[src/rtl/s420_stim_seq_if.sv]
// -----------------------------------------------------------------------------
// s420_stim_seq_if
//   Handshake / bus bundle between the stimulus sequencer and its host.
//   master : host side (drives mask shift, run request, pause/abort)
//   slave  : sequencer side (drives P_0, compare mask, BUSY, DONE)
// Signals
//   SI     serial mask data in          SE     shift enable (IDLE only)
//   START  run request (IDLE only)      LEN    run length, sampled with START
//   PAUSE  hold the run                 ABORT  terminate run without DONE
//   P_0    count enable to counter      C      compare mask, bit i is C_i
//   BUSY   run or hold in progress      DONE   one-cycle completion pulse
// -----------------------------------------------------------------------------
interface s420_stim_seq_if #(
   parameter int LEN_W  = 16,
   parameter int MASK_W = 17
);
   logic              SI;
   logic              SE;
   logic              START;
   logic [LEN_W-1:0]  LEN;
   logic              PAUSE;
   logic              ABORT;
   logic              P_0;
   logic [MASK_W-1:0] C;
   logic              BUSY;
   logic              DONE;

   modport master (
      output SI, SE, START, LEN, PAUSE, ABORT,
      input  P_0, C, BUSY, DONE
   );

   modport slave (
      input  SI, SE, START, LEN, PAUSE, ABORT,
      output P_0, C, BUSY, DONE
   );
endinterface

[src/rtl/s420_stim_seq.sv]
// -----------------------------------------------------------------------------
// s420_stim_seq
//   Upstream stimulus sequencer for the 16-bit counter/comparator stage.
//   Loads a compare mask serially while idle, then runs the counter stage by
//   holding P_0 high for exactly LEN cycles, with pause and abort support.
// Ports
//   CK   clock, all state changes on the rising edge
//   RN   asynchronous active-low reset (clears state, mask and count)
//   bus  s420_stim_seq_if.slave: SI/SE/START/LEN/PAUSE/ABORT in,
//        P_0/C/BUSY/DONE out (all outputs decoded from registers)
// -----------------------------------------------------------------------------
module s420_stim_seq #(
   parameter int LEN_W  = 16,
   parameter int MASK_W = 17
) (
   input  logic                 CK,
   input  logic                 RN,
   s420_stim_seq_if.slave       bus
);

   typedef enum logic [1:0] {
      ST_IDLE = 2'd0,
      ST_RUN  = 2'd1,
      ST_HOLD = 2'd2,
      ST_DONE = 2'd3
   } state_t;

   state_t            state_q, state_d;
   logic [MASK_W-1:0] mask_q,  mask_d;
   logic [LEN_W-1:0]  cnt_q,   cnt_d;

   always_ff @(posedge CK or negedge RN) begin
      if (!RN) begin
         state_q <= ST_IDLE;
         mask_q  <= '0;
         cnt_q   <= '0;
      end else begin
         state_q <= state_d;
         mask_q  <= mask_d;
         cnt_q   <= cnt_d;
      end
   end

   always_comb begin
      state_d = state_q;
      mask_d  = mask_q;
      cnt_d   = cnt_q;
      case (state_q)
         ST_IDLE: begin
            // START takes priority; a shift requested in the same cycle is dropped.
            if (bus.START) begin
               if (|bus.LEN) begin
                  cnt_d   = bus.LEN;
                  state_d = ST_RUN;
               end else begin
                  state_d = ST_DONE;
               end
            end else if (bus.SE) begin
               mask_d = {mask_q[MASK_W-2:0], bus.SI};
            end
         end
         ST_RUN: begin
            // Each RUN cycle consumes one count; the last one ignores PAUSE so
            // the total number of P_0-high cycles is always exactly LEN.
            if (bus.ABORT) begin
               state_d = ST_IDLE;
            end else if (cnt_q == LEN_W'(1)) begin
               state_d = ST_DONE;
            end else begin
               cnt_d   = cnt_q - LEN_W'(1);
               state_d = bus.PAUSE ? ST_HOLD : ST_RUN;
            end
         end
         ST_HOLD: begin
            if (bus.ABORT) begin
               state_d = ST_IDLE;
            end else if (!bus.PAUSE) begin
               state_d = ST_RUN;
            end
         end
         ST_DONE: begin
            state_d = ST_IDLE;
         end
         default: begin
            state_d = ST_IDLE;
         end
      endcase
   end

   assign bus.P_0  = (state_q == ST_RUN);
   assign bus.BUSY = (state_q == ST_RUN) || (state_q == ST_HOLD);
   assign bus.DONE = (state_q == ST_DONE);
   assign bus.C    = mask_q;

endmodule

[src/flat_wrapper.sv]
// flat-port wrapper written by rule: the top's interface ports become plain ports
module s420_stim_seq_flat 
#(
   parameter int LEN_W  = 16,
   parameter int MASK_W = 17
)
  (CK, RN, bus_SI, bus_SE, bus_START, bus_LEN, bus_PAUSE, bus_ABORT, bus_P_0, bus_C, bus_BUSY, bus_DONE);
  s420_stim_seq_if #(.LEN_W(LEN_W), .MASK_W(MASK_W)) bus_i ();
  input  logic CK;
  input  logic RN;
  input wire logic [$bits(bus_i.SI)-1:0] bus_SI;
  input wire logic [$bits(bus_i.SE)-1:0] bus_SE;
  input wire logic [$bits(bus_i.START)-1:0] bus_START;
  input wire logic [$bits(bus_i.LEN)-1:0] bus_LEN;
  input wire logic [$bits(bus_i.PAUSE)-1:0] bus_PAUSE;
  input wire logic [$bits(bus_i.ABORT)-1:0] bus_ABORT;
  output wire logic [$bits(bus_i.P_0)-1:0] bus_P_0;
  output wire logic [$bits(bus_i.C)-1:0] bus_C;
  output wire logic [$bits(bus_i.BUSY)-1:0] bus_BUSY;
  output wire logic [$bits(bus_i.DONE)-1:0] bus_DONE;
  assign bus_i.SI = bus_SI;
  assign bus_i.SE = bus_SE;
  assign bus_i.START = bus_START;
  assign bus_i.LEN = bus_LEN;
  assign bus_i.PAUSE = bus_PAUSE;
  assign bus_i.ABORT = bus_ABORT;
  assign bus_P_0 = bus_i.P_0;
  assign bus_C = bus_i.C;
  assign bus_BUSY = bus_i.BUSY;
  assign bus_DONE = bus_i.DONE;
  s420_stim_seq #(.LEN_W(LEN_W), .MASK_W(MASK_W)) u_core (.CK(CK), .RN(RN), .bus(bus_i));
endmodule
[config.mk]
export PLATFORM = ihp-sg13g2
export DESIGN_NAME = s420_stim_seq_flat
export DESIGN_NICKNAME = d
export VERILOG_FILES = /design/src/rtl/s420_stim_seq_if.sv /design/src/rtl/s420_stim_seq.sv /design/src/flat_wrapper.sv
export SDC_FILE = /design/constraint.sdc
export NUM_CORES = 1
export LEC_CHECK = 0
export ABC_AREA = 1
export BUFFER_PORTS_ARGS = -buffer_cell sg13g2_buf_2
export CORE_MARGIN = 25
export CORE_UTILIZATION = 45
export DETAILED_ROUTE_END_ITERATION = 7
export PLACE_DENSITY = 0.67
export SLEW_MARGIN = 20
export SYNTH_ARGS = -nofsm -noshare
export SYNTH_HDL_FRONTEND = slang
export SYNTH_SLANG_ARGS = --single-unit
[constraint.sdc]
create_clock -name CK -period 1.2 [get_ports CK]
set_clock_uncertainty 0.1 [all_clocks]
set_input_delay 0 -clock CK [delete_from_list [all_inputs] [get_ports CK]]
set_output_delay 0 -clock CK [all_outputs]
set_load 0.05 [all_outputs]
==> metrics.cfg, run 1 <==
[cells_and_area]
synthToLayoutAreaGrowth_pct = 38.8
multiInputGateArea_um2 = 1700
mostFrequentLayoutCells = buf_2, buf_1, nand2_1
design_area_um2 = 4960
fin_nets = 386
regArea_um2 = 1720
layout_commonest_cell = buf_2
num-fill-cells = 416
layout-drive-gt1-share_pct = 30.1
num_antenna_cells = 0

[clocking]
cts_sinks = 35
cts_buffer_depth = 2
clkTransAtPathRegs_ns = 0.05
cts_buffers = 9
h-tree-depth = 3
clk_latency_ns = 0.22
clockRootBuffer = buf_4
cts_tree = built

[synth]
synth_seq_cells = 35
ys_top_cells_by_area = dfrbpq_1, nand2_1, mux2_1
avgSynthCellArea_um2 = 15.0
seq_area_frac_synth_pct = 48.0
synthCells = 238
yosys.cell_types.count = 25
synth_warnings = 1
netlist_area_um2 = 3570
synth_nets = 261
synth_top_area_share_pct = 48.0
synth.largest_area_cell = dfrbpq_1

[timing]
finalWorstSetupSlack_ns = -0.0296
period_minus_slack_ns = 1.23
finalSetupViolCount = 6
maxSlewHeadroom_pct = 90.5
fmax_mhz = 813
drv_fanout = 0
post-route-period-util_pct = 102
rsz0062_at_grt = yes
worst_pin_slew_ns = 0.238
hold_viol_final = 0
final_max_slew_viol_count = 0

[detailed_routing]
vias = 1963
wire_per_inst_um = 22.4
vias_per_cell = 5.36
metal3_length_um = 3030
firstDrtPassIters = 4
drc = 0
drt_iter0_drc = 145
wl_metal4_um = 184
wirelength_um = 8190
postRouteAntennaNets = 0
drt-metal2-wl_um = 4970

[power]
clock_power_share_pct = 10.1
p_seq_share_pct = 44.2
powerDensity_nw_per_um2 = 1160
p_leak_nw = 202
sw_frac_of_total_pct = 35.9
power_frac_comb_pct = 45.8
p_sw_mw = 2.07
p_int_mw = 3.68
vdd.ir_drop.worst_mv = 9.06

[floorplan]
num_tap_cells = 0
ios = 43
start_util_pct = 46.5
rows = 23
fp.dieW_um = 139
fp.coreArea_um2 = 7680
die_h_um = 139
dieArea_um2 = 19300

[place]
gp_congestion = 0.496
dpl_cell_area_um2 = 4270
portBuffers = 42
detailed_place_hpwl_um = 6060
dpl_worst_slack_ns = -0.0501

[worst_setup_path]
cpMaxStageDelayCell = dlygate4sd3_1
path_max_fanout = 4
critPathLaunchType = flop
setup.worst_path.class = reg -> reg
cp-end-kind = flop
crit_arrival_ns = 1.24
critPathTopFamily = buffers and inverters
path_buf_inv = 2
cp_cell_sequence = buf_1 -> nor2b_1 -> nand3_1 -> dlygate4sd3_1 -> nand2_1
critPathRequiredTime_ns = 1.21
cp_slowest_stage_delay_ns = 0.43

[global_route]
grt.overflow.total = 0
first_global_vias = 1912
grt_pass1_wl_um = 12300
antenna_found_initial = 0
grt_max_degree = 9
grt_usage_pct = 5.72

[flow_run]
maxCapViolCount = 0

[outcome]
failed_checks = setup timing
status = finished with violations

[hold_path]
hp-class = in -> reg

[cells by family (layout without fill, tap and decap cells)]
group,count (synthesis),in the layout,share of synthesized area [%]
muxes,15,15,7.62
xor gates and xnor gates,2,2,0.813
AOI/OAI and AO/OA,30,30,7.82
DFF,35,35,48.0
and+or+nand+nor,125,125,29.3
buffers and inverters,31,159,6.50
[final timing paths]
path | cells after the start | slack (ns) | to | startpoint
worst max register to register | 5 | -0.03 | u_core.state_q[1] | u_core.state_q[1]
worst min register to register | 2 | 0.20 | u_core.cnt_q[14] | u_core.cnt_q[14]
worst max-delay path | 5 | -0.03 | u_core.state_q[1] | u_core.state_q[1]
min in group asynchronous | 2 | 0.29 | u_core.bus.C[0] | RN
max in group asynchronous | 4 | 0.32 | u_core.cnt_q[9] | RN
worst min-delay path | 4 | 0.07 | u_core.bus.C[15] | bus_SE
[metrics by stage]
| step | hold slack, ns | utilization [%] | TNS (ns) | cells | power (mW) |
|---|---|---|---|---|---|
| finish | 0.0695 | 64.6 | -0.0832 | 366 | 5.75 |
| global route | 0.0688 | 64.6 | -1.02 | 366 | 6.09 |
| CTS | 0.0732 | 62.6 | 0 | 358 | 5.60 |
| detailed placement | 0.0967 | 55.6 | -0.324 | 320 | 4.96 |
| global placement | 0.0986 | 55.6 | -0.431 | 320 | 4.93 |
| floorplan | -0.00299 | - | 0 | 238 | 4.11 |
[state kept, by name, summed over array words and instances, names as in the netlist]
name,flops
u_core.state_q,2
u_core.bus.C,17
u_core.cnt_q,16
[synthesized netlist by cell type (all sizes together)]
library cell  count
nor3              2
nand2            56
a22oi             1
xnor2             2
mux2             15
a21oi             6
nand3            20
nand2b            9
o21ai            23
dfrbpq           35
nor2b             4
inv              24
nand3b            2
buf               7
nor2             31
nand4             1
[power by group through the flow]
stage / clock [mW] / sequential [mW] / combinational [mW]
floorplan: 0 / 2.88 / 1.23
global placement: 0 / 2.53 / 2.40
detailed placement: 0 / 2.54 / 2.43
CTS: 0.586 / 2.52 / 2.48
global route: 0.639 / 2.59 / 2.86
finish: 0.580 / 2.54 / 2.63
[routing by layer]
layer | GRT usage, % | vias to the layer above | part of all wire, %
Metal5 | 0 | - | 0
Metal4 | 0 | 0 | 2.2
Metal3 | 7.75 | 59 | 37
Metal2 | 16.1 | 854 | 61
Metal1 | - | 1050 | -
[what timing repair did]
| item | in CTS | in global routing |
|---|---|---|
| resized for setup | 3 | 30 |
| pin swaps | 1 | 16 |
| gates cloned | 0 | 0 |
| hold buffers | 22 | 0 |
| setup buffers | 2 | 8 |
| endpoints found under the hold margin | 23 | 0 |
| setup endpoints to repair | 16 | 33 |
[layout make-up]
cell class	instances	area share [%]
flip-flops and latches	35	34.7
clock buffers	9	2.63
multi-input cells	172	34.4
inverters	24	2.78
repair buffers	121	25.0
clock inverters	5	0.549
[worst register-to-register path, stage delays in order, from the launching register on]
cell	delay, ns
dfrbpq_2	0.21
buf_1	0.08
nor2b_1	0.13
nand3_1	0.12
dlygate4sd3_1	0.43
nand2_1	0.04
Power figures use the tool's default switching activity.
==> run 2, diff against run 1 <==
==> constraint.sdc (replaced) <==
create_clock -name CK -period 1.6 [get_ports CK]
set_clock_uncertainty 0.1 [all_clocks]
set_input_delay 0 -clock CK [delete_from_list [all_inputs] [get_ports CK]]
set_output_delay 0 -clock CK [all_outputs]
set_load 0.05 [all_outputs]
==> run 2 against run 1 <==
  * Combinational power fell by 40%
  * Worst setup slack improved by 0.11 ns
  * Sequential cell count did not move
  * Highest routed layer unchanged
  * Routed wire length fell by 12%
  * Critical path type unchanged
  * Sequential power fell by 25%
  * The run now ends clean
  * Global-route usage fell by 0.33 points
  * Critical path depth did not move
  * Largest power group is now sequential cells
  * Via count fell by 9.8%
  * Non-clock buffer count fell by 38
  * Register-to-register slack improved by 0.11 ns
==> metrics.cfg, run 2 (synthesis gave the netlist of run 1 again) <==
[detailed_routing]
wire_per_inst_um = 22.0
vias = 1771
drt_iter0_drc = 79
drt-metal2-wl_um = 4290
metal3_length_um = 2790
drc = 0
wirelength_um = 7210
vias_per_cell = 5.40
wl_metal4_um = 131
firstDrtPassIters = 4
postRouteAntennaNets = 0

[timing]
post-route-period-util_pct = 95.2
hold_ws_ns = 0.0336
maxSlewHeadroom_pct = 91.1
drv_fanout = 0
fmax_mhz = 656
finalSetupViolCount = 0
hold_viol_final = 0
rsz0062_at_grt = no
final_max_slew_viol_count = 0
worst_pin_slew_ns = 0.223
final.setup.tns_ns = 0
period_minus_slack_ns = 1.52

[worst_setup_path]
critPathRequiredTime_ns = 1.61
cp-end-kind = flop
path_buf_inv = 2
cp_slowest_stage_delay_ns = 0.42
reg2regPathDepth = 5
cp.depth = 5
critPathLaunchType = flop
path_max_fanout = 5
crit_top_cell = dlygate4sd3_1
setup.worst_path.class = reg -> reg
critPathTopFamily = buffers and inverters
crit_arrival_ns = 1.53
cpMaxStageDelayCell = dlygate4sd3_1
cp_cell_sequence = nor2b_2 -> nand3_1 -> dlygate4sd3_1 -> nand2_1 -> dlygate4sd3_1

[power]
p_leak_nw = 223
power_mw = 3.93
powerDensity_nw_per_um2 = 870
vdd.ir_drop.worst_mv = 7.65

[cells_and_area]
synthToLayoutAreaGrowth_pct = 26.6
mostFrequentLayoutCells = nand2_1, buf_2, dfrbpq_1
fin_nets = 348
largest_reg_flops = 17
layout.cells.non_filler = 328
layout-drive-gt1-share_pct = 21.3
num-fill-cells = 426
num_antenna_cells = 0
layout_commonest_cell = nand2_1

[hold_path]
hold_depth = 3
hp-class = in -> reg

[global_route]
grt_usage_pct = 5.39
first_global_vias = 1861
antenna_found_initial = 0
grt_pass1_wl_um = 11600
grt.overflow.total = 0
grt_max_degree = 9

[place]
portBuffers = 42
detailed_place_hpwl_um = 5470
dp.cells = 291
gp_congestion = 0.496

[flow_run]
maxCapViolCount = 0

[clocking]
clkTransAtPathRegs_ns = 0.04
cts_sinks = 35
cts_buffers = 9
cts_tree = built
cts_buffer_depth = 2
cts_setup_buffers = 0
clk_latency_ns = 0.22
h-tree-depth = 3
clockRootBuffer = buf_4

[floorplan]
num_tap_cells = 0
dieArea_um2 = 19300
ios = 43
fp.coreArea_um2 = 7680
start_util_pct = 46.5
rows = 23
die_h_um = 139
fp.dieW_um = 139

[outcome]
status = finished, final reports clean

[run 2: changes by cell type in the layout (fill, tap and decap cells not counted), moves of 6 or more]
cell     previous run  this run
nand2_1            35        49
nor2_1             19        25
nor2_2             12         6
buf_1              44        18
nand2_2            21         7
buf_2              49        42
[run 2: path summary, 6_finish.rpt]
| kind | start | end | slack (ns) |
|---|---|---|---|
| hold / removal | bus_SE | u_core.bus.C[4] | 0.03 |
| setup / recovery | u_core.state_q[1] | u_core.state_q[1] | 0.08 |
| setup reg to reg | u_core.state_q[1] | u_core.state_q[1] | 0.08 |
| min in group asynchronous | RN | u_core.bus.C[8] | 0.26 |
| max in group asynchronous | RN | u_core.bus.C[13] | 0.70 |
| hold reg to reg | u_core.cnt_q[14] | u_core.cnt_q[14] | 0.20 |
[run 2: routing by layer]
metal,global-route usage (%),up-vias,share of wire (%)
Metal2,15.1,781,59
Metal5,0,-,0
Metal1,-,973,-
Metal4,0,0,1.8
Metal3,7.35,17,39
[run 2: cell type report]
class | instances | area (um2) | area share (%)
Sequential cell | 35 | 1710 | 37.9
Clock buffer | 9 | 131 | 2.89
Inverter | 24 | 132 | 2.93
Timing Repair Buffer | 83 | 887 | 19.6
Multi-Input combinational cell | 172 | 1630 | 36.0
Clock inverter | 5 | 27.2 | 0.602
[run 2: tightest hold or removal path, delay by kind of cell]
family,cells,cell delay [ns]
and+or+nand+nor,1,0.11
muxes,1,0.15
buffers and inverters,1,0.06
[run 2: what timing repair did]
action / CTS / global route
gates resized for setup: 0 / 1
hold buffers: 23 / 0
hold endpoints to repair: 22 / 0
endpoints found under the setup margin: 0 / 1
[run 2: power by group]
group          internal (mW)  total (mW)  switching [mW]
registers               1.73        1.91           0.180
clock network          0.215       0.429           0.214
logic                  0.597        1.59           0.997
total                   2.54        3.93            1.39
[run 2: stage by stage]
stage	instance area (um2)	setup slack [ns]	utilization [%]
6_report	4520	0.0764	58.9
5_1_grt	4520	0.0128	58.9
4_1_cts	4520	0.0869	58.8
3_5_place_dp	3980	0.255	51.9
3_3_place_gp	3980	0.245	51.9
2_1_floorplan	3570	0.394	-
==> run 3, diff against run 2 <==
--- a/config.mk
+++ b/config.mk
@@ -5,7 +5,6 @@
 export SDC_FILE = /design/constraint.sdc
 export NUM_CORES = 1
 export LEC_CHECK = 0
-export ABC_AREA = 1
 export BUFFER_PORTS_ARGS = -buffer_cell sg13g2_buf_2
 export CORE_MARGIN = 25
 export CORE_UTILIZATION = 45
@@ -15,3 +14,4 @@
 export SYNTH_ARGS = -nofsm -noshare
 export SYNTH_HDL_FRONTEND = slang
 export SYNTH_SLANG_ARGS = --single-unit
+export TNS_END_PERCENT = 100
==> run 3 against run 2 <==
  * Worst hold slack improved by 0.11 ns
  * Critical path type is now in -> reg
  * Synthesized cell count decreased by 18%
  * Largest cell class unchanged
  * Worst setup slack better by 0.053 ns
  * Critical path depth grew 4
  * Combinational power is 50% lower
  * Routed wire length about the same
  * Power decreased by 24%
  * Highest routed layer unchanged
==> metrics.cfg, run 3 <==
[detailed_routing]
firstDrtPassIters = 4
postRouteAntennaNets = 0
drc = 0
wirelength_um = 7210
vias_per_cell = 6.10
vias = 1720
wire_per_inst_um = 25.6
drt_iter0_drc = 102

[timing]
rsz0062_at_grt = no
final.setup.tns_ns = 0
maxSlewHeadroom_pct = 87.8
period_minus_slack_ns = 1.47
post-route-period-util_pct = 91.9
hold_viol_final = 0
fmax_mhz = 680
final_max_slew_viol_count = 0
worst_pin_slew_ns = 0.307
drv_fanout = 0
finalSetupViolCount = 0

[cells_and_area]
largest_reg_flops = 17
fin_nets = 302
layout-drive-gt1-share_pct = 20.6
layout_commonest_cell = buf_2
design_area_um2 = 4340
regArea_um2 = 1710
synthToLayoutAreaGrowth_pct = 27.9
num-fill-cells = 383
num_antenna_cells = 0
mostFrequentLayoutCells = buf_2, dfrbpq_1, o21ai_1
multiInputGateArea_um2 = 1510

[global_route]
grt_pass1_wl_um = 11500
grt_max_degree = 9
grt.overflow.total = 0
antenna_found_initial = 0
grt_usage_pct = 5.37
first_global_vias = 1736

[floorplan]
ios = 43
die_h_um = 137
dieArea_um2 = 18700
fp.coreArea_um2 = 7190
start_util_pct = 47.3
num_tap_cells = 0
rows = 22
fp.dieW_um = 137

[clocking]
cts_sinks = 35
cts_buffers = 9
h-tree-depth = 3
cts_setup_buffers = 0
clk_latency_ns = 0.23
cts_tree = built
cts_buffer_depth = 2
clockRootBuffer = buf_4
clkTransAtPathRegs_ns = 0.04

[flow_run]
maxCapViolCount = 0

[power]
p_seq_share_pct = 58.8
vdd.ir_drop.worst_mv = 3.61
p_sw_uw = 888
clock_power_share_pct = 14.4
p_int_mw = 2.10
power_mw = 2.99
sw_frac_of_total_pct = 29.7
powerDensity_nw_per_um2 = 688
power_frac_comb_pct = 26.7
p_leak_nw = 205

[outcome]
status = finished, final reports clean

[synth]
synth_top_area_share_pct = 50.5
synthCells = 195
synth_warnings = 1
yosys.cell_types.count = 25
seq_area_frac_synth_pct = 50.5
synth.largest_area_cell = dfrbpq_1
ys.flop_type = dfrbpq_1
synth.most_common_cell = dfrbpq_1
synth-simple-area-share_pct = 18.9
synth_seq_cells = 35
synth_mux_area_share_pct = 9.67
ys_top_cells_by_area = dfrbpq_1, mux2_1, o21ai_1
netlist_area_um2 = 3400
synth_xor_area_share_pct = 0
synth_compound_area_share_pct = 15.4
synth_comb_area_leader = simple AND/OR/NAND/NOR gates
synth_nets = 218
synth_commonest_cells = dfrbpq_1, o21ai_1, mux2_1
avgSynthCellArea_um2 = 17.4

[worst_setup_path]
critPathTopFamily = buffers and inverters
crit_top_cell = buf_2
path_buf_inv = 4
crit_start = bus_LEN[10]
critPathLaunchType = primary input
cp_cell_sequence = dlygate4sd3_1 -> buf_2 -> nor4_1 -> and2_1 -> a221oi_1 -> buf_2 -> buf_1 -> o21ai_1 -> a22oi_1
critPathRequiredTime_ns = 1.59
cpMaxStageDelayCell = dlygate4sd3_1
r2r-start = u_core.state_q[1]
path_max_fanout = 8
crit_arrival_ns = 1.46
cp_slowest_stage_delay_ns = 0.36
cp-end-kind = flop
setup.worst_path.class = in -> reg

[hold_path]
hp-start = bus_SE
hp-class = in -> reg

[place]
detailed_place_hpwl_um = 5450
dpl_cell_area_um2 = 3800
gp_congestion = 0.503
portBuffers = 42

## run 3: worst paths after layout
path	end	slack, ns	cells past startpoint
min in group asynchronous	u_core.cnt_q[6]	0.27	2
min	u_core.bus.C[11]	0.14	4
max in group asynchronous	u_core.cnt_q[8]	0.83	3
min reg2reg	u_core.cnt_q[14]	0.21	2
max reg2reg	u_core.cnt_q[4]	0.16	7
max	u_core.cnt_q[4]	0.13	9
## run 3: power groups by stage
| stage | Combinational [mW] | Sequential, mW | Clock [mW] |
|---|---|---|---|
| after floorplan | 0.367 | 1.92 | 0 |
| after global placement | 0.768 | 1.76 | 0 |
| after detailed placement | 0.770 | 1.77 | 0 |
| after CTS | 0.805 | 1.75 | 0.441 |
| after global routing | 0.870 | 1.79 | 0.486 |
| final | 0.799 | 1.76 | 0.431 |
## run 3: cell families (layout without fill, tap and decap cells)
logic type             Yosys count  in the layout
multiplexers                    18             18
buffers and inverters           23            110
flip-flops                      35             35
AND/OR/NAND/NOR                 66             66
AO/OA/AOI/OAI                   53             53
## run 3: worst reg2reg max path: cells and delay by family, from the launching register on
| family | cells | stage delay, ns |
|---|---|---|
| compound gates | 3 | 0.38 |
| buf+inv | 2 | 0.36 |
| flops | 1 | 0.26 |
| simple gates | 2 | 0.20 |
## run 3: area by class of cell
class                      instances  area share [%]
inverter                          12            1.50
timing repair buffer              84            20.7
clock inverter                     5           0.627
clock buffer                       9            3.01
multi-input combinational        137            34.7
sequential                        35            39.5
## run 3: timing repair
item	in CTS	in global routing
setup endpoints to repair	0	1
hold buffers	23	0
endpoints found under the hold margin	22	0
gates resized for setup	0	1
## run 3: metal layers
layer	track usage, %	up-vias	routed length, um
Metal1	-	909	-
Metal2	13.0	774	3720
Metal3	8.90	37	3360
Metal4	0	0	138
Metal5	0	-	0
## run 3: stage by stage
step / setup slack, ns / utilization (%) / std cells / hold WS [ns]
floorplan: 0.357 / - / 195 / -0.00338
global placement: 0.216 / 52.9 / 245 / 0.100
detailed placement: 0.204 / 52.9 / 245 / 0.0954
CTS: 0.104 / 60.3 / 282 / 0.142
global route: 0.0616 / 60.5 / 282 / 0.157
finish: 0.130 / 60.5 / 282 / 0.140
